Note: the PDK is modified. The flow below ran on IHP SG13G2 with a modified .lib file, in which the cells' delays, pin capacitances and power were randomly rescaled. The results are therefore not those of the original IHP SG13G2. The other PDK files (.lef, .gds, wire RC) are unchanged.

$ cat src/rtl/treeval_loader_if.sv
// Node-record handshake between the host and treeval_loader.
// The host drives one record per valid/ready transfer.
interface treeval_loader_if #(
   parameter int unsigned W_ADDR   = 10,
   parameter int unsigned W_ACTION = 3,
   parameter int unsigned W_REWARD = 12,
   parameter int unsigned W_WEIGHT = 7
);
   logic                node_valid;
   logic                node_ready;
   logic [W_ADDR-1:0]   node_parent;
   logic [W_ACTION-1:0] node_action;
   logic [W_REWARD-1:0] node_reward;
   logic [W_WEIGHT-1:0] node_weight;

   modport master (
      output node_valid, node_parent, node_action, node_reward, node_weight,
      input  node_ready
   );

   modport slave (
      input  node_valid, node_parent, node_action, node_reward, node_weight,
      output node_ready
   );
endinterface

$ cat src/rtl/treeval_loader.sv
// Loads a decision tree into treeval through its sideband write strobes,
// releases it, waits for settled passes and returns the root result.
module treeval_loader #(
   parameter int unsigned W_ADDR         = 10,
   parameter int unsigned W_ACTION       = 3,
   parameter int unsigned W_REWARD       = 12,
   parameter int unsigned W_WEIGHT       = 7,
   parameter int unsigned MAX_DATA_WIDTH = 12,
   parameter int unsigned SETTLE_PASSES  = 2,
   parameter int unsigned TIMEOUT_CYCLES = 8192
) (
   input  logic                      clk,
   input  logic                      rst,
   input  logic                      start,
   input  logic [W_ADDR-1:0]         cfg_nodes,
   output logic                      busy,
   treeval_loader_if.slave           node,
   output logic                      tv_rst,
   output logic                      tv_mem_par,
   output logic                      tv_mem_act,
   output logic                      tv_mem_rew,
   output logic                      tv_mem_weight,
   output logic [W_ADDR-1:0]         tv_mem_addr,
   output logic [MAX_DATA_WIDTH-1:0] tv_mem_data,
   output logic                      tv_conf_nodes,
   output logic [W_ADDR-1:0]         tv_conf_data,
   input  logic                      tv_exp_change,
   input  logic [W_REWARD-1:0]       tv_exp,
   input  logic [W_ACTION-1:0]       tv_act,
   output logic                      result_valid,
   output logic [W_REWARD-1:0]       result_exp,
   output logic [W_ACTION-1:0]       result_act,
   output logic                      error
);

   localparam int unsigned W_PASS  = (SETTLE_PASSES > 1) ? $clog2(SETTLE_PASSES) : 1;
   localparam int unsigned W_TIMER = $clog2(TIMEOUT_CYCLES);

   typedef enum logic [3:0] {
      S_IDLE, S_CONF, S_ACCEPT, S_WR_PAR, S_WR_ACT, S_WR_REW, S_WR_WGT, S_REL, S_RUN
   } state_t;

   state_t              state_q, state_d;
   logic [W_ADDR-1:0]   idx_q, idx_d;
   logic [W_ADDR-1:0]   nodes_q, nodes_d;
   logic [W_ADDR-1:0]   par_q, par_d;
   logic [W_ACTION-1:0] act_q, act_d;
   logic [W_REWARD-1:0] rew_q, rew_d;
   logic [W_WEIGHT-1:0] wgt_q, wgt_d;
   logic                rel_q, rel_d;
   logic [W_PASS-1:0]   pass_q, pass_d;
   logic [W_TIMER-1:0]  timer_q, timer_d;
   logic                prev_q, prev_d;
   logic                node_ready_q;

   logic                      busy_d, node_ready_d, tv_rst_d, conf_d;
   logic                      par_s_d, act_s_d, rew_s_d, wgt_s_d;
   logic [W_ADDR-1:0]         addr_d;
   logic [MAX_DATA_WIDTH-1:0] data_d;
   logic                      res_valid_d, error_d;
   logic [W_REWARD-1:0]       res_exp_d;
   logic [W_ACTION-1:0]       res_act_d;

   assign node.node_ready = node_ready_q;
   assign tv_conf_data    = nodes_q;

   // Next-state logic; registered outputs are decoded from the next state
   always_comb begin
      state_d     = state_q;
      idx_d       = idx_q;
      nodes_d     = nodes_q;
      par_d       = par_q;
      act_d       = act_q;
      rew_d       = rew_q;
      wgt_d       = wgt_q;
      rel_d       = rel_q;
      pass_d      = pass_q;
      timer_d     = timer_q;
      prev_d      = prev_q;
      res_exp_d   = result_exp;
      res_act_d   = result_act;
      res_valid_d = 1'b0;
      error_d     = 1'b0;

      unique case (state_q)
         S_IDLE: begin
            if (start) begin
               if (cfg_nodes >= W_ADDR'(2)) begin
                  nodes_d = cfg_nodes;
                  state_d = S_CONF;
               end else begin
                  error_d = 1'b1;
               end
            end
         end
         S_CONF: begin
            idx_d   = '0;
            state_d = S_ACCEPT;
         end
         S_ACCEPT: begin
            if (node.node_valid && node_ready_q) begin
               // The root has no parent; treeval expects all-ones there
               par_d   = (idx_q == '0) ? '1 : node.node_parent;
               act_d   = node.node_action;
               rew_d   = node.node_reward;
               wgt_d   = node.node_weight;
               state_d = S_WR_PAR;
            end
         end
         S_WR_PAR: state_d = S_WR_ACT;
         S_WR_ACT: state_d = S_WR_REW;
         S_WR_REW: state_d = S_WR_WGT;
         S_WR_WGT: begin
            if (idx_q == nodes_q - W_ADDR'(1)) begin
               rel_d   = 1'b0;
               state_d = S_REL;
            end else begin
               idx_d   = idx_q + W_ADDR'(1);
               state_d = S_ACCEPT;
            end
         end
         S_REL: begin
            if (rel_q) begin
               pass_d  = '0;
               timer_d = '0;
               prev_d  = 1'b1;
               state_d = S_RUN;
            end else begin
               rel_d = 1'b1;
            end
         end
         S_RUN: begin
            prev_d = tv_exp_change;
            if (tv_exp_change && !prev_q) begin
               timer_d = '0;
               if (pass_q == W_PASS'(SETTLE_PASSES - 1)) begin
                  res_exp_d   = tv_exp;
                  res_act_d   = tv_act;
                  res_valid_d = 1'b1;
                  state_d     = S_IDLE;
               end else begin
                  pass_d = pass_q + W_PASS'(1);
               end
            end else if (timer_q == W_TIMER'(TIMEOUT_CYCLES - 1)) begin
               error_d = 1'b1;
               state_d = S_IDLE;
            end else begin
               timer_d = timer_q + W_TIMER'(1);
            end
         end
         default: state_d = S_IDLE;
      endcase

      busy_d       = (state_d != S_IDLE);
      node_ready_d = (state_d == S_ACCEPT);
      tv_rst_d     = (state_d != S_RUN);
      conf_d       = (state_d == S_CONF);
      par_s_d      = 1'b0;
      act_s_d      = 1'b0;
      rew_s_d      = 1'b0;
      wgt_s_d      = 1'b0;
      addr_d       = '0;
      data_d       = '0;
      case (state_d)
         S_WR_PAR: begin par_s_d = 1'b1; addr_d = idx_d; data_d = MAX_DATA_WIDTH'(par_d); end
         S_WR_ACT: begin act_s_d = 1'b1; addr_d = idx_d; data_d = MAX_DATA_WIDTH'(act_d); end
         S_WR_REW: begin rew_s_d = 1'b1; addr_d = idx_d; data_d = MAX_DATA_WIDTH'(rew_d); end
         S_WR_WGT: begin wgt_s_d = 1'b1; addr_d = idx_d; data_d = MAX_DATA_WIDTH'(wgt_d); end
         default: ;
      endcase
   end

   always_ff @(posedge clk) begin
      if (rst) begin
         state_q       <= S_IDLE;
         idx_q         <= '0;
         nodes_q       <= '0;
         par_q         <= '0;
         act_q         <= '0;
         rew_q         <= '0;
         wgt_q         <= '0;
         rel_q         <= 1'b0;
         pass_q        <= '0;
         timer_q       <= '0;
         prev_q        <= 1'b1;
         node_ready_q  <= 1'b0;
         busy          <= 1'b0;
         tv_rst        <= 1'b1;
         tv_conf_nodes <= 1'b0;
         tv_mem_par    <= 1'b0;
         tv_mem_act    <= 1'b0;
         tv_mem_rew    <= 1'b0;
         tv_mem_weight <= 1'b0;
         tv_mem_addr   <= '0;
         tv_mem_data   <= '0;
         result_valid  <= 1'b0;
         result_exp    <= '0;
         result_act    <= '0;
         error         <= 1'b0;
      end else begin
         state_q       <= state_d;
         idx_q         <= idx_d;
         nodes_q       <= nodes_d;
         par_q         <= par_d;
         act_q         <= act_d;
         rew_q         <= rew_d;
         wgt_q         <= wgt_d;
         rel_q         <= rel_d;
         pass_q        <= pass_d;
         timer_q       <= timer_d;
         prev_q        <= prev_d;
         node_ready_q  <= node_ready_d;
         busy          <= busy_d;
         tv_rst        <= tv_rst_d;
         tv_conf_nodes <= conf_d;
         tv_mem_par    <= par_s_d;
         tv_mem_act    <= act_s_d;
         tv_mem_rew    <= rew_s_d;
         tv_mem_weight <= wgt_s_d;
         tv_mem_addr   <= addr_d;
         tv_mem_data   <= data_d;
         result_valid  <= res_valid_d;
         result_exp    <= res_exp_d;
         result_act    <= res_act_d;
         error         <= error_d;
      end
   end

endmodule

$ cat src/flat_wrapper.sv
// flat-port wrapper written by rule: the top's interface ports become plain ports
module treeval_loader_flat 
#(
   parameter int unsigned W_ADDR         = 10,
   parameter int unsigned W_ACTION       = 3,
   parameter int unsigned W_REWARD       = 12,
   parameter int unsigned W_WEIGHT       = 7,
   parameter int unsigned MAX_DATA_WIDTH = 12,
   parameter int unsigned SETTLE_PASSES  = 2,
   parameter int unsigned TIMEOUT_CYCLES = 8192
)
  (clk, rst, start, cfg_nodes, busy, tv_rst, tv_mem_par, tv_mem_act, tv_mem_rew, tv_mem_weight, tv_mem_addr, tv_mem_data, tv_conf_nodes, tv_conf_data, tv_exp_change, tv_exp, tv_act, result_valid, result_exp, result_act, error, node_node_valid, node_node_parent, node_node_action, node_node_reward, node_node_weight, node_node_ready);
  treeval_loader_if #(.W_ADDR(W_ADDR), .W_ACTION(W_ACTION), .W_REWARD(W_REWARD), .W_WEIGHT(W_WEIGHT)) node_i ();
  input  logic clk;
  input  logic rst;
  input  logic start;
  input  logic [W_ADDR-1:0] cfg_nodes;
  output logic busy;
  output logic tv_rst;
  output logic tv_mem_par;
  output logic tv_mem_act;
  output logic tv_mem_rew;
  output logic tv_mem_weight;
  output logic [W_ADDR-1:0] tv_mem_addr;
  output logic [MAX_DATA_WIDTH-1:0] tv_mem_data;
  output logic tv_conf_nodes;
  output logic [W_ADDR-1:0] tv_conf_data;
  input  logic tv_exp_change;
  input  logic [W_REWARD-1:0] tv_exp;
  input  logic [W_ACTION-1:0] tv_act;
  output logic result_valid;
  output logic [W_REWARD-1:0] result_exp;
  output logic [W_ACTION-1:0] result_act;
  output logic error;
  input wire logic [$bits(node_i.node_valid)-1:0] node_node_valid;
  input wire logic [$bits(node_i.node_parent)-1:0] node_node_parent;
  input wire logic [$bits(node_i.node_action)-1:0] node_node_action;
  input wire logic [$bits(node_i.node_reward)-1:0] node_node_reward;
  input wire logic [$bits(node_i.node_weight)-1:0] node_node_weight;
  output wire logic [$bits(node_i.node_ready)-1:0] node_node_ready;
  assign node_i.node_valid = node_node_valid;
  assign node_i.node_parent = node_node_parent;
  assign node_i.node_action = node_node_action;
  assign node_i.node_reward = node_node_reward;
  assign node_i.node_weight = node_node_weight;
  assign node_node_ready = node_i.node_ready;
  treeval_loader #(.W_ADDR(W_ADDR), .W_ACTION(W_ACTION), .W_REWARD(W_REWARD), .W_WEIGHT(W_WEIGHT), .MAX_DATA_WIDTH(MAX_DATA_WIDTH), .SETTLE_PASSES(SETTLE_PASSES), .TIMEOUT_CYCLES(TIMEOUT_CYCLES)) u_core (.clk(clk), .rst(rst), .start(start), .cfg_nodes(cfg_nodes), .busy(busy), .node(node_i), .tv_rst(tv_rst), .tv_mem_par(tv_mem_par), .tv_mem_act(tv_mem_act), .tv_mem_rew(tv_mem_rew), .tv_mem_weight(tv_mem_weight), .tv_mem_addr(tv_mem_addr), .tv_mem_data(tv_mem_data), .tv_conf_nodes(tv_conf_nodes), .tv_conf_data(tv_conf_data), .tv_exp_change(tv_exp_change), .tv_exp(tv_exp), .tv_act(tv_act), .result_valid(result_valid), .result_exp(result_exp), .result_act(result_act), .error(error));
endmodule
$ cat config.mk
export PLATFORM = ihp-sg13g2
export DESIGN_NAME = treeval_loader_flat
export DESIGN_NICKNAME = d
export VERILOG_FILES = /design/src/rtl/treeval_loader_if.sv /design/src/rtl/treeval_loader.sv /design/src/flat_wrapper.sv
export SDC_FILE = /design/constraint.sdc
export NUM_CORES = 1
export LEC_CHECK = 0
export BUFFER_PORTS_ARGS = -buffer_cell sg13g2_buf_2
export CAP_MARGIN = 0
export CORE_ASPECT_RATIO = 0.7
export CORE_MARGIN = 20
export CORE_UTILIZATION = 40
export DETAILED_ROUTE_END_ITERATION = 16
export LIB_FILES = /design/modified/sg13g2_stdcell_typ_1p20V_25C.lib
export MAX_ROUTING_LAYER = Metal4
export PLACE_DENSITY = 0.65
export SYNTH_ARGS = -nofsm -noshare
export SYNTH_HDL_FRONTEND = slang
export SYNTH_SLANG_ARGS = --single-unit
$ cat constraint.sdc
create_clock -name clk -period 1.6 [get_ports clk]
set_clock_uncertainty 0.1 [all_clocks]
set_input_delay 0.32 -clock clk [delete_from_list [all_inputs] [get_ports clk]]
set_output_delay 0.32 -clock clk [all_outputs]
set_load 0.02 [all_outputs]
$ cat ihp-sg13g2_excerpts/config.mk
# Excerpt of ihp-sg13g2/config.mk
# A value set with ?= is a default, which the design's own settings replace.
export DONT_USE_CELLS += \
sg13g2_lgcp_1 \
sg13g2_sighold \
sg13g2_slgcp_1 \
sg13g2_dfrbp_2
export IO_PLACER_V ?= Metal2
export IO_PLACER_H ?= Metal3
export MIN_ROUTING_LAYER    ?= Metal2
export MAX_ROUTING_LAYER    ?= Metal5
$ cat ihp-sg13g2_excerpts/tech.lef
# Excerpt of ihp-sg13g2/lef/sg13g2_tech.lef
LAYER Metal2
  TYPE ROUTING ;
  DIRECTION VERTICAL ;
  PITCH 0.48 ;
  WIDTH 0.20 ;
END Metal2
LAYER Metal3
  TYPE ROUTING ;
  DIRECTION HORIZONTAL ;
  PITCH 0.42 ;
  WIDTH 0.20 ;
END Metal3
LAYER Metal4
  TYPE ROUTING ;
  DIRECTION VERTICAL ;
  PITCH 0.48 ;
  WIDTH 0.20 ;
END Metal4
LAYER Metal5
  TYPE ROUTING ;
  DIRECTION HORIZONTAL ;
  PITCH 0.42 ;
  WIDTH 0.20 ;
END Metal5
# Excerpt of ihp-sg13g2/lef/sg13g2_stdcell.lef
SITE CoreSite
  CLASS CORE ;
  SIZE 0.48 BY 3.78 ;
END CoreSite
$ cat ihp-sg13g2_excerpts/setRC.tcl
# Excerpt of ihp-sg13g2/setRC.tcl
# Resistance in kohm and capacitance in pF, per um of wire. Final timing uses extracted values instead.
set_layer_rc -layer Metal2 -resistance 2.53519E-03 -capacitance 1.69121E-04
set_layer_rc -layer Metal3 -resistance 1.54329E-03 -capacitance 1.82832E-04
set_layer_rc -layer Metal4 -resistance 6.31424E-04 -capacitance 1.66454E-04
set_layer_rc -layer Metal5 -resistance 6.84051E-04 -capacitance 8.57431E-05
set_wire_rc -signal -resistance 2.07259E-03 -capacitance 1.73072E-04
set_wire_rc -clock -resistance 2.48603E-03 -capacitance 1.44812E-04
$ cat ihp-sg13g2_excerpts/modified/cells.lib
/* modified .lib (not the original values) */
/* An excerpt, not the whole library; the values are the modified ones that the flow read. It holds,
   for a selection of cell families, the type with the most total area after synthesis of the first
   run. It also covers part of the worst setup path after synthesis of the first run. Delay tables
   are given for some arcs of that path, cut to the rows and columns near its slews and loads. Of an
   arc's conditions, only those that set its delay on the path are kept. The other tables are
   samples, cut to their first index points. Other cells, attributes and tables are omitted. */
/* /design/modified/sg13g2_stdcell_typ_1p20V_25C.lib (modified) */
library (sg13g2_stdcell_typ_1p20V_25C) {
  delay_model : table_lookup;
  capacitive_load_unit (1,pf);
  leakage_power_unit : "1pW";
  time_unit : "1ns";
  voltage_unit : "1V";
  nom_voltage : 1.2;
  power_lut_template (POWER_7x7ds1) {
    variable_1 : input_transition_time;
    variable_2 : total_output_net_capacitance;
  }
  lu_table_template (TIMING_DELAY_7x7ds1) {
    variable_1 : input_net_transition;
    variable_2 : total_output_net_capacitance;
  }
  power_lut_template (passive_POWER_7x1ds1) {
    variable_1 : input_transition_time;
  }
  cell (sg13g2_a21oi_1) {
    area : 9.072;
    cell_leakage_power : 141.951;
    pin (Y) {
      direction : "output";
      function : "!((A1*A2)+B1)";
      timing () {
        related_pin : "A1";
        timing_sense : negative_unate;
        timing_type : combinational;
        cell_rise (TIMING_DELAY_7x7ds1) {
          index_1 ("0.0186, 0.0966");
          index_2 ("0.001, 0.0234, 0.039");
          values ( \
            "0.0347135, 0.13224, 0.198865", \
            "0.0537594, 0.15626, 0.223198" \
          );
        }
      }
      internal_power () {
        related_pin : "B1";
        rise_power (POWER_7x7ds1) {
          index_1 ("0.0186, 0.0966");
          index_2 ("0.001, 0.0234");
          values ( \
            "0.00154335, 0.00185128", \
            "0.00150244, 0.00168001" \
          );
        }
      }
    }
    pin (A1) {
      direction : "input";
      capacitance : 0.00277281;
    }
    pin (A2) {
      direction : "input";
      capacitance : 0.00280553;
    }
    pin (B1) {
      direction : "input";
      capacitance : 0.00264803;
    }
  }
  cell (sg13g2_and2_1) {
    area : 9.072;
    cell_leakage_power : 165.132;
    pin (X) {
      direction : "output";
      function : "(A*B)";
      timing () {
        related_pin : "A";
        timing_sense : positive_unate;
        timing_type : combinational;
        cell_rise (TIMING_DELAY_7x7ds1) {
          index_1 ("0.0186, 0.0966");
          index_2 ("0.001, 0.0234, 0.039");
          values ( \
            "0.051712, 0.105364, 0.139452", \
            "0.07682, 0.131231, 0.16526" \
          );
        }
      }
    }
    pin (A) {
      direction : "input";
      capacitance : 0.00216118;
    }
    pin (B) {
      direction : "input";
      capacitance : 0.0021557;
    }
  }
  cell (sg13g2_buf_1) {
    area : 7.2576;
    cell_leakage_power : 92.6663;
    pin (X) {
      direction : "output";
      function : "A";
    }
    pin (A) {
      direction : "input";
      capacitance : 0.00210495;
    }
  }
  cell (sg13g2_buf_4) {
    area : 14.5152;
    pin (X) {
      direction : "output";
      function : "A";
      timing () {
        related_pin : "A";
        timing_sense : positive_unate;
        timing_type : combinational;
        cell_fall (TIMING_DELAY_7x7ds1) {
          index_1 ("0.0186, 0.0966, 0.174");
          index_2 ("0.001, 0.0936, 0.156");
          values ( \
            "0.0343445, 0.0696553, 0.0891325", \
            "0.0549148, 0.0907803, 0.110344", \
            "0.0684888, 0.105502, 0.125047" \
          );
        }
      }
    }
    pin (A) {
      direction : "input";
      capacitance : 0.003443;
    }
  }
  cell (sg13g2_dfrbpq_1) {
    area : 48.9888;
    cell_leakage_power : 617.724;
    pin (Q) {
      direction : "output";
      function : "IQ";
      timing () {
        related_pin : "CLK";
        timing_sense : non_unate;
        timing_type : rising_edge;
        cell_fall (TIMING_DELAY_7x7ds1) {
          index_1 ("0.0186, 0.0966");
          index_2 ("0.0234, 0.039, 0.0648");
          values ( \
            "0.165203, 0.192547, 0.237679", \
            "0.195014, 0.222466, 0.267574" \
          );
        }
      }
    }
    pin (CLK) {
      direction : "input";
      capacitance : 0.00290816;
      internal_power () {
        rise_power (passive_POWER_7x1ds1) {
          index_1 ("0.0186, 0.0966, 0.174");
          values ( \
            "0.0117096, 0.0113001, 0.0113281" \
          );
        }
      }
    }
    pin (D) {
      direction : "input";
      capacitance : 0.0014906;
    }
    pin (RESET_B) {
      direction : "input";
      capacitance : 0.00534099;
    }
    ff (IQ,IQN) {
      clear : "RESET_B'";
      clocked_on : "CLK";
      next_state : "D";
    }
  }
  cell (sg13g2_inv_1) {
    area : 5.4432;
    cell_leakage_power : 74.3438;
    pin (Y) {
      direction : "output";
      function : "!(A)";
      timing () {
        related_pin : "A";
        timing_sense : negative_unate;
        timing_type : combinational;
        cell_rise (TIMING_DELAY_7x7ds1) {
          index_1 ("0.0186, 0.0966, 0.174");
          index_2 ("0.001, 0.0234, 0.039");
          values ( \
            "0.020976, 0.0865948, 0.1307", \
            "0.0406301, 0.129927, 0.175789", \
            "0.0504485, 0.164251, 0.215462" \
          );
        }
      }
    }
    pin (A) {
      direction : "input";
      capacitance : 0.00301082;
    }
  }
  cell (sg13g2_mux2_1) {
    area : 18.144;
    cell_leakage_power : 320.241;
    pin (X) {
      direction : "output";
      function : "(!S*A0)+(S*A1)";
      timing () {
        related_pin : "S";
        timing_sense : negative_unate;
        timing_type : combinational;
        when : "(A0 * !A1)";
        cell_fall (TIMING_DELAY_7x7ds1) {
          index_1 ("0.0186, 0.0966");
          index_2 ("0.001, 0.0234, 0.039");
          values ( \
            "0.0914806, 0.135091, 0.158935", \
            "0.113515, 0.157078, 0.181002" \
          );
        }
      }
    }
    pin (A0) {
      direction : "input";
      capacitance : 0.00228005;
    }
    pin (A1) {
      direction : "input";
      capacitance : 0.00236538;
    }
    pin (S) {
      direction : "input";
      capacitance : 0.00414125;
    }
  }
  cell (sg13g2_nand2_1) {
    area : 7.2576;
    cell_leakage_power : 116.994;
    pin (Y) {
      direction : "output";
      function : "!(A*B)";
      internal_power () {
        related_pin : "B";
        rise_power (POWER_7x7ds1) {
          index_1 ("0.0186, 0.0966, 0.174");
          index_2 ("0.001, 0.0234, 0.039");
          values ( \
            "0.00151534, 0.00162995, 0.00161078", \
            "0.00139683, 0.0015242, 0.00152824", \
            "0.00148721, 0.0014763, 0.00150512" \
          );
        }
      }
    }
    pin (A) {
      direction : "input";
      capacitance : 0.00288593;
    }
    pin (B) {
      direction : "input";
      capacitance : 0.00297812;
    }
  }
  cell (sg13g2_nand2b_1) {
    area : 9.072;
    pin (Y) {
      direction : "output";
      function : "!(!A_N*B)";
      timing () {
        related_pin : "B";
        timing_sense : negative_unate;
        timing_type : combinational;
        cell_fall (TIMING_DELAY_7x7ds1) {
          index_1 ("0.0186, 0.0966, 0.174, 0.3294");
          index_2 ("0.001, 0.0234, 0.039");
          values ( \
            "0.0230918, 0.0808287, 0.119842", \
            "0.0373132, 0.102459, 0.142037", \
            "0.0460098, 0.121287, 0.162836", \
            "0.0573446, 0.15236, 0.199001" \
          );
        }
      }
    }
    pin (A_N) {
      direction : "input";
      capacitance : 0.00224218;
    }
    pin (B) {
      direction : "input";
      capacitance : 0.00302537;
    }
  }
  cell (sg13g2_nor2_1) {
    area : 7.2576;
    cell_leakage_power : 103.654;
    pin (Y) {
      direction : "output";
      function : "!(A+B)";
    }
    pin (A) {
      direction : "input";
      capacitance : 0.00246295;
    }
    pin (B) {
      direction : "input";
      capacitance : 0.00236444;
    }
  }
  cell (sg13g2_nor4_2) {
    area : 21.7728;
    pin (Y) {
      direction : "output";
      function : "!(A+B+C+D)";
      timing () {
        related_pin : "B";
        timing_sense : negative_unate;
        timing_type : combinational;
        cell_rise (TIMING_DELAY_7x7ds1) {
          index_1 ("0.0966, 0.174");
          index_2 ("0.001, 0.0468");
          values ( \
            "0.1041, 0.322247", \
            "0.117144, 0.339022" \
          );
        }
      }
    }
    pin (A) {
      direction : "input";
      capacitance : 0.00466469;
    }
    pin (B) {
      direction : "input";
      capacitance : 0.0046309;
    }
    pin (C) {
      direction : "input";
      capacitance : 0.00459437;
    }
    pin (D) {
      direction : "input";
      capacitance : 0.00448252;
    }
  }
  cell (sg13g2_o21ai_1) {
    area : 9.072;
    cell_leakage_power : 106.378;
    pin (Y) {
      direction : "output";
      function : "!((A1+A2)*B1)";
      timing () {
        related_pin : "A1";
        timing_sense : negative_unate;
        timing_type : combinational;
        cell_rise (TIMING_DELAY_7x7ds1) {
          index_1 ("0.0186, 0.0966");
          index_2 ("0.001, 0.0234, 0.039");
          values ( \
            "0.0655047, 0.219154, 0.324364", \
            "0.0934413, 0.250911, 0.356399" \
          );
        }
      }
    }
    pin (A1) {
      direction : "input";
      capacitance : 0.00269724;
    }
    pin (A2) {
      direction : "input";
      capacitance : 0.00267248;
    }
    pin (B1) {
      direction : "input";
      capacitance : 0.0025677;
    }
  }
  cell (sg13g2_or4_1) {
    area : 14.5152;
    cell_leakage_power : 189.887;
    pin (X) {
      direction : "output";
      function : "(A+B+C+D)";
      timing () {
        related_pin : "A";
        timing_sense : positive_unate;
        timing_type : combinational;
        cell_rise (TIMING_DELAY_7x7ds1) {
          index_1 ("0.0186, 0.0966, 0.174");
          index_2 ("0.001, 0.0234");
          values ( \
            "0.0506625, 0.102893", \
            "0.0829725, 0.135089", \
            "0.105299, 0.158341" \
          );
        }
      }
    }
    pin (A) {
      direction : "input";
      capacitance : 0.00191501;
    }
    pin (B) {
      direction : "input";
      capacitance : 0.00184789;
    }
    pin (C) {
      direction : "input";
      capacitance : 0.00182365;
    }
    pin (D) {
      direction : "input";
      capacitance : 0.00176289;
    }
  }
  cell (sg13g2_tiehi) {
    area : 7.2576;
    cell_leakage_power : 58.0661;
    pin (L_HI) {
      direction : "output";
      function : "1";
    }
  }
  cell (sg13g2_xor2_1) {
    area : 14.5152;
    cell_leakage_power : 232.869;
    pin (X) {
      direction : "output";
      function : "(A^B)";
      timing () {
        related_pin : "B";
        timing_sense : positive_unate;
        timing_type : combinational;
        when : "!A";
        cell_fall (TIMING_DELAY_7x7ds1) {
          index_1 ("0.0186, 0.0966");
          index_2 ("0.001, 0.0234");
          values ( \
            "0.050198, 0.0879631", \
            "0.0695504, 0.108211" \
          );
        }
      }
    }
    pin (A) {
      direction : "input";
      capacitance : 0.0053431;
    }
    pin (B) {
      direction : "input";
      capacitance : 0.00477612;
    }
  }
}
The following results are with the modified .lib, not the original.
# After elaboration in Yosys (flattened, before gate mapping)
# Index checks and enable logic that the tools add are counted.
[op_classes] n_addsub=4 multipliers=0 n_div=0 n_lt_le_gt_ge=1 eq_ne=21 shifts=0 mux=43 n_bitwise=3 n_reduce_logical=17
[op_table] op="12-bit case mux with 4 select lines" n=1
[op_table] op="10-bit two-way mux" n=4
[op_table] op="13-bit two-way mux" n=3
[op_table] op="4-bit case mux with 9 select lines" n=1
[op_table] op="4-bit by 3-bit equality test with 1-bit output (second input constant)" n=7
[op_table] op="4-bit two-way mux" n=7
[op_table] op="13-bit case mux with 2 select lines" n=1
[op_table] op="12-bit two-way mux" n=2
[op_table] op="10-bit case mux with 2 select lines" n=1
[op_table] op="4-bit by 2-bit equality test with 1-bit output (second input constant)" n=4
[op_table] op="1-bit two-way mux" n=14
[op_table] op="7-bit two-way mux" n=2
[op_table] op="13-bit by 1-bit adder with 13-bit output (second input constant)" n=1
[op_table] op="13-bit equality test (second input constant)" n=1
[op_table] op="3-bit AND reduction" n=4
[op_table] op="10-bit by 1-bit adder with 10-bit output (second input constant)" n=1
[op_table] op="10-bit equality test" n=1
[op_table] op="10-bit by 2-bit >= comparator with 1-bit output (second input constant)" n=1
[op_table] op="10-bit logical NOT" n=1
[op_table] op="10-bit by 1-bit subtractor with 10-bit output (second input constant)" n=1
[op_table] op="3-bit two-way mux" n=3
[op_table] op="4-bit by 1-bit equality test with 1-bit output (second input constant)" n=2
[op_table] op="1-bit case mux with 2 select lines" n=4
[op_table] op="2-bit by 1-bit inequality test with 1-bit output (second input constant)" n=3
[op_table] op="14 further kinds" n=19
[word_totals] ff_bits=119 latch_bits=0 ramBits=0 rom_bits=0 inputBits=62 out_inout_bits=57 mem_count=0

# Longest topological paths before layout
# Gate-level depths: netlist of the first run.
[depth] ltp_word=8 depth_mapped=10 depth_no_buf=7

# Worst setup path before layout of the first run
# OpenSTA, ideal clock, no wires.
[synth_path] path_kind="reg-to-reg" from="register u_core.nodes_q[1] (netlist: u_core.tv_conf_data[1])" to="register u_core.idx_q[3]" setup_ns=0.093 arrival_time_ns=0.798 required_time_ns=1.407 path_slack_ns=0.609 path_stages_with_launch=9 n_path_buf=1 synth_period_minus_slack_ns=0.991 path_cell_list="dfrbpq_1 -> nor4_2 -> nand2b_1 -> xor2_1 -> o21ai_1 -> nand4_1 -> buf_4 -> nand4_1 -> mux2_1"
[synth_between] elab_chain_len=4
[synth_lines] element="start: declaration" line_no="treeval_loader.sv:45" text="logic [W_ADDR-1:0] nodes_q, nodes_d;"
[synth_lines] element="start signal: assignment" line_no="treeval_loader.sv:203" text="nodes_q <= nodes_d;"
[synth_lines] element="10-bit by 1-bit subtractor with 10-bit output" line_no="treeval_loader.sv:114" text="if (idx_q == nodes_q - W_ADDR'(1)) begin"
[synth_lines] element="10-bit equality test" line_no="treeval_loader.sv:114"
[synth_lines] element="10-bit two-way mux" line_no="treeval_loader.sv:114"
[synth_lines] element="10-bit case mux with 2 select lines" line_no="treeval_loader.sv:85" text="unique case (state_q)"
[synth_lines] element="end signal: assignment" line_no="treeval_loader.sv:202" text="idx_q <= idx_d;"
[synth_lines] element="end: declaration" line_no="treeval_loader.sv:44" text="logic [W_ADDR-1:0] idx_q, idx_d;"
# No other way between the ends.
# A chain may end at the register's enable or synchronous reset.

# Final worst setup path of the first run
[layout_path] from="register u_core.nodes_q[1] (netlist: u_core.tv_conf_data[1])" to="register u_core.idx_q[2]"
# Same word-level chain as after synthesis.

# Use of the excerpt's cells after synthesis of the first run
[synth_cells_by_type] cell_type="dfrbpq_1" n=109 total_area_um2=5339.8
[synth_cells_by_type] cell_type="nand2_1" n=79 total_area_um2=573.4
[synth_cells_by_type] cell_type="a21oi_1" n=62 total_area_um2=562.5
[synth_cells_by_type] cell_type="mux2_1" n=30 total_area_um2=544.3
[synth_cells_by_type] cell_type="and2_1" n=46 total_area_um2=417.3
[synth_cells_by_type] cell_type="nor2_1" n=53 total_area_um2=384.7
[synth_cells_by_type] cell_type="buf_1" n=40 total_area_um2=290.3
[synth_cells_by_type] cell_type="o21ai_1" n=18 total_area_um2=163.3
[synth_cells_by_type] cell_type="inv_1" n=18 total_area_um2=98.0
[synth_cells_by_type] cell_type="nand2b_1" n=10 total_area_um2=90.7
[synth_cells_by_type] cell_type="xor2_1" n=4 total_area_um2=58.1
[synth_cells_by_type] cell_type="nor4_2" n=2 total_area_um2=43.5
[synth_cells_by_type] cell_type="or4_1" n=2 total_area_um2=29.0
[synth_cells_by_type] cell_type="buf_4" n=1 total_area_um2=14.5
[synth_cells_by_type] cell_type="tiehi" n=1 total_area_um2=7.3
[synth_cells_by_type] cell_type="other types (19)" n=112 total_area_um2=1188.0
[synth_cells_by_type] cell_type="total" n=587 total_area_um2=9804.6

# Cell delays on the worst setup path before layout of the first run
# OpenSTA, ideal clock, no wires.
[synth_launch] path_kind="reg-to-reg" launch_clk_at_ns=0.0000
[synth_arcs] cell_type="dfrbpq_1" pins="CLK -> Q" edge_in_out="rise -> fall" input_transition_ns=0.0000 load_pF=0.0381 cell_delay_ns=0.1839
[synth_arcs] cell_type="nor4_2" pins="B -> Y" edge_in_out="fall -> rise" input_transition_ns=0.0967 load_pF=0.0102 cell_delay_ns=0.1481
[synth_arcs] cell_type="nand2b_1" pins="B -> Y" edge_in_out="rise -> fall" input_transition_ns=0.1200 load_pF=0.0076 cell_delay_ns=0.0600
[synth_arcs] cell_type="xor2_1" pins="B -> X" edge_in_out="fall -> fall" input_transition_ns=0.0411 load_pF=0.0026 cell_delay_ns=0.0585
[synth_arcs] cell_type="o21ai_1" pins="A1 -> Y" edge_in_out="fall -> rise" input_transition_ns=0.0253 load_pF=0.0031 cell_delay_ns=0.0824
[synth_arcs] cell_type="nand4_1" pins="B -> Y" edge_in_out="rise -> fall" input_transition_ns=0.0674 load_pF=0.0073 cell_delay_ns=0.0846
[synth_arcs] cell_type="buf_4" pins="A -> X" edge_in_out="fall -> fall" input_transition_ns=0.0735 load_pF=0.0285 cell_delay_ns=0.0594
[synth_arcs] cell_type="nand4_1" pins="C -> Y" edge_in_out="fall -> rise" input_transition_ns=0.0209 load_pF=0.0042 cell_delay_ns=0.0266
[synth_arcs] cell_type="mux2_1" pins="S -> X" edge_in_out="rise -> fall" input_transition_ns=0.0271 load_pF=0.0015 cell_delay_ns=0.0948
[synth_path_end] arrival_time_ns=0.7982 required_time_ns=1.4068 path_slack_ns=0.6086

The following results are with the modified .lib, not the original.
==> results.cfg, run 1 <==
[outcome]
outcome = complete, but fails checks
violations = fanout limit

[hold_path]
hold_path_startpoint = u_core.result_exp[6]$_SDFFE_PP0P_
min_path_type = register to register

[setup_path]
crit_fanout = 8
worst-path-buf-inv = 1
crit_chain = nor4_2, nand2b_1, xor2_1, o21ai_1, nand4_1, buf_1, nand3_1, mux2_1
r2r-start = u_core.tv_conf_data[1]$_SDFFE_PP0P_
cp_data_required_time_ns = 1.55
arrival_ns = 1.13
crit_path_top_delay_cell = dfrbpq_1
cpLargestDelayFamily = simple AND/OR/NAND/NOR gates
worst-setup-path-type = register to register
start_kind = register
critPathMaxStageDelay_ns = 0.18
cp-end-kind = register
crit_start = u_core.tv_conf_data[1]$_SDFFE_PP0P_

[yosys]
synth.distinct_cells = 34
synth.most_common_cell = dfrbpq_1
synth_common_cells = dfrbpq_1 (109), nand2_1 (79), a21oi_1 (62)
yosysTopAreaCell = dfrbpq_1
ys_warn_count = 1
synth_top_area_frac = 0.5446
yosysSeqAreaShare = 0.5446
syn-instance-count = 587
synthTopCellsByArea = dfrbpq_1 (54%), nand2_1 (5.8%), a21oi_1 (5.7%)
synth-main-ff-cell = dfrbpq_1
synth_area_um2 = 9805
ys_seq_elements = 109
synth.avg_cell_area_um2 = 16.70

[placement]
finalWeightedCongestion = 0.6987
io_buffers = 118
dp_hpwl_mm = 16.12

[clock_network]
ctsResizeCount = 0
cts_buffer_depth = 2
cts_max_level = 4
root_buffer = buf_8
postCtsSetupBuffers = 0
cts_tree = done
cts-buffers-inserted = 17
clk_pin_slew_ns = 0.01
clk_latency_ns = 0.15
cts.sinks = 109
hold_buffers = 0

[sta]
slew_headroom = 0.9002
tns_ns = 0
tightest_slew_ns = 0.2502
whs_ns = 0.1124
max_freq_mhz = 844.6
drv_fanout = 1
final_hold_viol_count = 0
rsz0062_at_grt = no
setup_viol = 0
period_share = 0.7400
period_minus_slack_ns = 1.184
slew_viol_final = 0

[die]
num_io_pins = 119
coreArea_um2 = 23290
die_y_um = 171.0
num_rows = 33
die_w_um = 227.1
start_util = 0.4210
tapcell.inserted = 0
die_area_um2 = 38840

[cells_and_area]
drive_gt1_frac = 0.1724
multi_input_area_um2 = 3992
syn2layout_area_growth_pct = 25.41
seq_area_um2 = 5340
fillers = 1312
nets = 879
diodes = 0

[pwr]
power_mw = 6.734
power_density_nw_per_um2 = 547.6
p_leak_nw = 765.9
ir_worst_vdd_uv = 9936

[route]
vias_per_cell = 5.454
drt_iter0_markers = 188
wire_per_inst_um = 24.37
vias = 4461
antenna_left = 0
wirelength_mm = 19.94
first_pass_iters = 4
drc_errors = 0

[grt]
grt_pass1_vias = 4745
grt_max_degree = 17
grt_usage = 0.09648
grt_pass1_wl_mm = 30.98
grt_overflow = 0
antenna_found_initial = 0

[run]
drv_cap = 0
-- metrics by stage --
step,instances,utilization,area [µm²],setup slack [ns]
6_report,818,0.5279,12300,0.4160
5_1_grt,818,0.5279,12300,0.3025
4_1_cts,818,0.5279,12300,0.4210
3_5_place_dp,798,0.4951,11530,0.4301
3_3_place_gp,798,0.4951,11530,0.4626
2_1_floorplan,695,-,10590,0.6086
-- final timing paths --
check	slack [ns]	endpoint	depth (start not counted)
min reg2reg	0.11	u_core.result_exp[6]$_SDFFE_PP0P_	2
max	0.42	u_core.idx_q[2]$_SDFF_PP0_	8
min	0.11	u_core.result_exp[6]$_SDFFE_PP0P_	2
max reg2reg	0.42	u_core.idx_q[2]$_SDFF_PP0_	8
-- sequential cells by signal (all words and copies together) (netlist names), 3 cells and up --
signal	cells
u_core.act_q	3
u_core.idx_q	10
u_core.result_act	3
u_core.result_exp	12
u_core.rew_q	12
u_core.state_q	4
u_core.timer_q	13
u_core.tv_conf_data	10
u_core.tv_mem_addr	10
u_core.tv_mem_data	12
u_core.wgt_q	7
-- report_power, final --
| group | internal [mW] | switching (mW) | total (mW) |
|---|---|---|---|
| sequential | 3.97 | 0.0256 | 3.99 |
| clock | 1.67 | 0.759 | 2.43 |
| combinational | 0.140 | 0.171 | 0.311 |
| total | 5.78 | 0.955 | 6.73 |
-- final cells by class --
cell class,instances,area share
Sequential cell,109,0.4343
Multi-Input combinational cell,411,0.3246
Timing Repair Buffer,151,0.1065
Tie cell,109,0.06434
Clock buffer,17,0.06094
Inverter,18,0.007968
Clock inverter,3,0.001328
-- kinds of logic after synthesis --
| kind of cell | Yosys count | share of synthesized area |
|---|---|---|
| AO/OA/AOI/OAI | 103 | 0.1028 |
| XOR/XNOR | 7 | 0.01036 |
| buffers and inverters | 66 | 0.04756 |
| flip-flops | 109 | 0.5446 |
| multiplexers | 30 | 0.05552 |
| other | 1 | 0.0007402 |
| AND/OR/NAND/NOR | 271 | 0.2384 |
-- cells in the final DEF (no fill, tap or decap) --
master    netlist  final
a21o_1          4      4
a21oi_1        62     62
a221oi_1        7      7
a22oi_1        12     12
and2_1         46     46
and3_1          5      5
and4_1          2      2
buf_1          40     33
buf_16          0     16
buf_2           7    118
buf_8           0      1
dfrbpq_1      109    109
inv_1          18     21
mux2_1         30     30
nand2_1        79     79
nand2_2         1      1
nand2b_1       10     10
nand3_1        16     16
nand3b_1        2      2
nand4_1        10     10
nor2_1         53     53
nor2_2          1      1
nor2b_1        12     12
nor2b_2         1      1
nor3_1         21     21
nor3_2          1      1
nor4_1          5      5
nor4_2          2      2
o21ai_1        18     18
or2_1           1      1
or3_1           1      1
or4_1           2      2
tiehi           1    109
xnor2_1         3      3
xor2_1          4      4
-- metal layers --
layer	vias up	wire length, µm	GRT usage
Metal3	54	10590	0.1314
Metal5	-	0	-
Metal1	2413	-	-
Metal4	0	203	0
Metal2	1994	9147	0.1471
-- worst register-to-register path, stage by stage, from the launching register on --
cell and delay [ns]:
dfrbpq_1 0.18, nor4_2 0.17, nand2b_1 0.08, xor2_1 0.07
o21ai_1 0.10, nand4_1 0.17, buf_1 0.10, nand3_1 0.03
mux2_1 0.10
Note: power is estimated with default switching activity, not from simulation.
==> run 2, diff against run 1 <==
==> constraint.sdc (replaced) <==
create_clock -name clk -period 1.1 [get_ports clk]
set_clock_uncertainty 0.1 [all_clocks]
set_input_delay 0.22 -clock clk [delete_from_list [all_inputs] [get_ports clk]]
set_output_delay 0.22 -clock clk [all_outputs]
set_load 0.02 [all_outputs]
The following results are with the modified .lib, not the original.
==> run 2 against run 1 <==
Compared with the run above: the run still ends with fanout limit unresolved; cell count increased by 4.2%; combinational power grew 54%; sequential power increased by 45%; wire length is 4.4% higher; total power is 46% higher; hold slack got worse by 0.032 ns; worst setup slack worse by 0.35 ns; core utilization rose by 1.2 points; maximum frequency rose by 15%; critical path type unchanged; largest cell class unchanged; largest power group unchanged.
==> results.cfg, run 2 (synthesized netlist as in run 1, its figures left out) <==
[sta]
slew_headroom = 0.9239
tightest_slew_ns = 0.1907
final_hold_viol_count = 0
slew_viol_final = 0
whs_ns = 0.08000
setup_slack_ns = 0.06729
period_share = 0.9388
tns_ns = 0
drv_fanout = 1
setup_viol = 0
period_minus_slack_ns = 1.033
max_freq_mhz = 968.3

[die]
die_w_um = 227.1
num_rows = 33
num_io_pins = 119
die_area_um2 = 38840
tapcell.inserted = 0
die_y_um = 171.0
start_util = 0.4210
coreArea_um2 = 23290

[outcome]
violations = fanout limit
outcome = complete, but fails checks

[route]
vias_per_cell = 5.365
vias = 4571
antenna_left = 0
drc_errors = 0
wire_per_inst_um = 24.43
drt_iter0_markers = 229
first_pass_iters = 4
wirelength_mm = 20.82

[setup_path]
cp-end-kind = register
start_kind = register
cp_data_required_time_ns = 1.05
arrival_ns = 0.99
worst-setup-path-type = register to register
reg2reg_depth = 10
crit_fanout = 6

[pwr]
power_density_nw_per_um2 = 783.4
ir_worst_vdd_uv = 14400
p_leak_nw = 749.3

[clock_network]
clk_latency_ns = 0.15
clk_pin_slew_ns = 0.01
cts.sinks = 109
cts_max_level = 4
cts_tree = done
cts-buffers-inserted = 17
root_buffer = buf_8
hold_buffers = 0
cts_buffer_depth = 2

[hold_path]
min_path_type = input port to register
hold-path-cell-count = 3

[cells_and_area]
syn2layout_area_growth_pct = 28.26
diodes = 0
fin_area_um2 = 12580
final_common_cell = buf_2
top_register = u_core.timer_q
nets = 913
largest_reg_flops = 13
most-common-layout-cells = buf_2 (124), tiehi (109), dfrbpq_1 (108)
post-route-util = 0.5399
drive_gt1_frac = 0.1772

[grt]
grt_pass1_wl_mm = 31.61
grt_pass1_vias = 4843
grt_max_degree = 17
antenna_found_initial = 0
grt_usage = 0.09994
grt_overflow = 0

[placement]
dp_hpwl_mm = 16.89
dpl_cell_area_um2 = 11750
finalWeightedCongestion = 0.6899
io_buffers = 118
place_ws_ns = 0.04144

[run]
drv_cap = 0
-- run 2: routing by layer --
metal   up-vias  wire (µm)  GRT usage
Metal2     2017       9526     0.1541
Metal5        -          0          -
Metal4        0        363          0
Metal3       75      10930     0.1348
Metal1     2479          -          -
-- run 2: worst paths after layout --
kind,end,slack (ns),from
worst max-delay path,u_core.idx_q[3]$_SDFF_PP0_,0.07,u_core.tv_conf_data[3]$_SDFFE_PP0P_
worst min-delay path,u_core.result_exp[3]$_SDFFE_PP0P_,0.08,tv_exp[3]
worst max register to register,u_core.idx_q[3]$_SDFF_PP0_,0.07,u_core.tv_conf_data[3]$_SDFFE_PP0P_
worst min register to register,u_core.result_exp[1]$_SDFFE_PP0P_,0.11,u_core.result_exp[1]$_SDFFE_PP0P_
-- run 2: layout make-up --
type / count / area, µm²
clock inverters: 3 / 16.33
inverters: 18 / 97.98
fillers: 1302 / 10720
tie cells: 109 / 791.1
multi-input cells: 411 / 4004
flip-flops and latches: 109 / 5342
repair buffers: 185 / 1575
clock buffers: 17 / 749.3
-- run 2: report_power, final --
part	total, mW	switching [mW]	internal, mW
clock network	3.57	1.14	2.43
logic	0.480	0.263	0.218
registers	5.80	0.0292	5.77
-- run 2: through the flow --
stage,power [mW],cells
after global placement,6.279,827
final,9.851,852
after global routing,10.11,852
after floorplan,6.095,695
after CTS,9.899,847
after detailed placement,6.292,827
-- run 2: repair_timing --
action	in CTS	in global routing
endpoints found under the setup margin	0	17
gates resized for setup	0	4
setup buffers	0	5
hold endpoints to repair	0	0
-- run 2: critical path: stages, from the launching register on --
cell      delay (ns)
dfrbpq_2        0.16
nor4_2          0.13
buf_1           0.06
nand2b_1        0.05
xor2_1          0.06
o21ai_1         0.09
nand4_1         0.06
buf_2           0.05
buf_2           0.05
nand4_1         0.03
mux2_1          0.10
==> run 3, diff against run 2 <==
--- a/config.mk
+++ b/config.mk
@@ -13,7 +13,8 @@
 export DETAILED_ROUTE_END_ITERATION = 16
 export LIB_FILES = /design/modified/sg13g2_stdcell_typ_1p20V_25C.lib
 export MAX_ROUTING_LAYER = Metal4
-export PLACE_DENSITY = 0.65
+export PLACE_DENSITY = 0.68
 export SYNTH_ARGS = -nofsm -noshare
 export SYNTH_HDL_FRONTEND = slang
 export SYNTH_SLANG_ARGS = --single-unit
+export TNS_END_PERCENT = 100
==> constraint.sdc (replaced) <==
create_clock -name clk -period 0.9 [get_ports clk]
set_clock_uncertainty 0.1 [all_clocks]
set_input_delay 0.18 -clock clk [delete_from_list [all_inputs] [get_ports clk]]
set_output_delay 0.18 -clock clk [all_outputs]
set_load 0.02 [all_outputs]
The following results are with the modified .lib, not the original.
==> run 3 against run 2 <==
Compared with the run above: the flow finishes with violations (fanout limit, setup timing); register-to-register slack worse by 0.15 ns; total power is 26% higher; die area stayed put; hold slack worse by 0.033 ns; worst setup slack worse by 0.15 ns; clock-buffer cell count is 12 higher.
==> results.cfg, run 3 (synthesized netlist as in run 1, its figures left out) <==
[cells_and_area]
final_common_cell = buf_2
drive_gt1_frac = 0.2511
syn2layout_area_growth_pct = 38.23
top_register = u_core.timer_q
largest_reg_flops = 13
diodes = 0
nets = 981
most-common-layout-cells = buf_2 (146), tiehi (109), buf_1 (100), dfrbpq_1 (100), nand2_1 (73)

[setup_path]
crit_path_top_delay_cell = dfrbpq_2
worst-setup-path-type = register to register
crit_fanout = 7
worst-path-buf-inv = 4
reg2reg_depth = 11
cp_num_cells = 11
cp_data_required_time_ns = 0.86
arrival_ns = 0.94
critPathMaxStageDelay_ns = 0.14
crit_chain = nor4_2, buf_2, nand2b_1, xor2_1, o21ai_1, nand4_1, buf_4, buf_8, buf_1, nand4_1, mux2_1
start_kind = register
path_common_cell = nand4_1
cp-end-kind = register
cpLargestDelayFamily = simple AND/OR/NAND/NOR gates

[outcome]
violations = fanout limit, setup timing
outcome = complete, but fails checks

[die]
start_util = 0.4210
num_io_pins = 119
tapcell.inserted = 0
coreArea_um2 = 23290
num_rows = 33
die_y_um = 171.0
die_area_um2 = 38840
die_w_um = 227.1

[clock_network]
cts-buffers-inserted = 17
cts_buffer_depth = 2
clk_pin_slew_ns = 0.01
clk_latency_ns = 0.15
cts.sinks = 109
hold_buffers = 0
cts_tree = done
cts_max_level = 4
root_buffer = buf_8

[route]
first_pass_iters = 5
vias = 4882
vias_per_cell = 5.238
wirelength_mm = 21.51
drt_iter0_markers = 302
wire_per_inst_um = 23.08
drc_errors = 0
antenna_left = 0

[pwr]
p_sw_frac = 0.1481
p_comb_frac = 0.056
ir_worst_vdd_uv = 25790
p_clk_frac = 0.371
power_mw = 12.36
p_switching_mw = 1.832
p_int_mw = 10.53
p_leak_nw = 696.9
power_density_nw_per_um2 = 912.2
power_frac_seq = 0.572

[sta]
tightest_slew_ns = 0.1748
slew_headroom = 0.9303
setup_slack_ns = -0.07816
drv_fanout = 1
max_freq_mhz = 1022
rsz0062_at_grt = yes
whs_ns = 0.04670
slew_viol_final = 0
period_share = 1.087
final_hold_viol_count = 0
setup_viol = 17
period_minus_slack_ns = 0.9782

[placement]
finalWeightedCongestion = 0.7055
dp_hpwl_mm = 17.48
io_buffers = 118

[grt]
antenna_found_initial = 0
grt_usage = 0.1031
grt_max_degree = 17
grt_overflow = 0
grt_pass1_vias = 5227
grt_pass1_wl_mm = 33.22

[run]
drv_cap = 0

[hold_path]
hold-path-cell-count = 3
min_path_type = input port to register
==> run 3: cell type report <==
cell class / count / area [µm²]
multi-input combinational: 411 / 4151
inverter: 18 / 99.79
tie: 109 / 791.1
clock inverter: 3 / 16.33
fill: 1275 / 9738
sequential: 109 / 5356
clock buffer: 29 / 836.4
timing repair buffer: 253 / 2302
==> run 3: per-layer routing <==
metal | part of all wire | vias up | wire (µm) | track usage
Metal1 | - | 2637 | - | -
Metal2 | 0.46 | 2155 | 9854 | 0.1595
Metal3 | 0.52 | 90 | 11090 | 0.1369
Metal4 | 0.026 | 0 | 564 | 0.002435
Metal5 | 0 | - | 0 | -
==> run 3: what timing repair did <==
action                     4_1_cts  5_1_grt
setup endpoints to repair       27       61
gates resized for setup          9       43
pin swaps                        2       18
setup buffers                    1       10
==> run 3: path summary, 6_finish.rpt <==
check | start | endpoint | slack [ns]
hold / removal | tv_act[0] | u_core.result_act[0]$_SDFFE_PP0P_ | 0.05
setup reg to reg | u_core.tv_conf_data[0]$_SDFFE_PP0P_ | u_core.idx_q[3]$_SDFF_PP0_ | -0.08
setup / recovery | u_core.tv_conf_data[0]$_SDFFE_PP0P_ | u_core.idx_q[3]$_SDFF_PP0_ | -0.08
hold reg to reg | u_core.result_act[0]$_SDFFE_PP0P_ | u_core.result_act[0]$_SDFFE_PP0P_ | 0.11
==> run 3: tightest hold or removal path, delay by kind of cell <==
kind,cells,cell delay (ns)
AOI/OAI and AO/OA,1,0.03
and+or+nand+nor,1,0.02
buffers and inverters,1,0.03
==> run 3: metrics by stage <==
| stage | worst slack [ns] | util | area (µm²) | TNS [ns] | instances |
|---|---|---|---|---|---|
| 2_1_floorplan | -0.06180 | - | 10620 | -0.7176 | 695 |
| 3_3_place_gp | -0.05194 | 0.5329 | 12410 | -0.5161 | 889 |
| 3_5_place_dp | -0.07627 | 0.5329 | 12410 | -1.085 | 889 |
| 4_1_cts | -0.07899 | 0.5712 | 13310 | -0.8780 | 922 |
| 5_1_grt | -0.1443 | 0.5819 | 13550 | -2.204 | 932 |
| 6_report | -0.07816 | 0.5819 | 13550 | -0.8056 | 932 |
==> run 3: power groups by stage <==
stage | Sequential [mW] | Combinational [mW] | Clock (mW)
2_1_floorplan | 7.14 | 0.320 | 0
3_3_place_gp | 7.11 | 0.652 | 0
3_5_place_dp | 7.11 | 0.670 | 0
4_1_cts | 7.08 | 0.677 | 4.65
5_1_grt | 7.08 | 0.774 | 4.84
6_report | 7.08 | 0.696 | 4.59
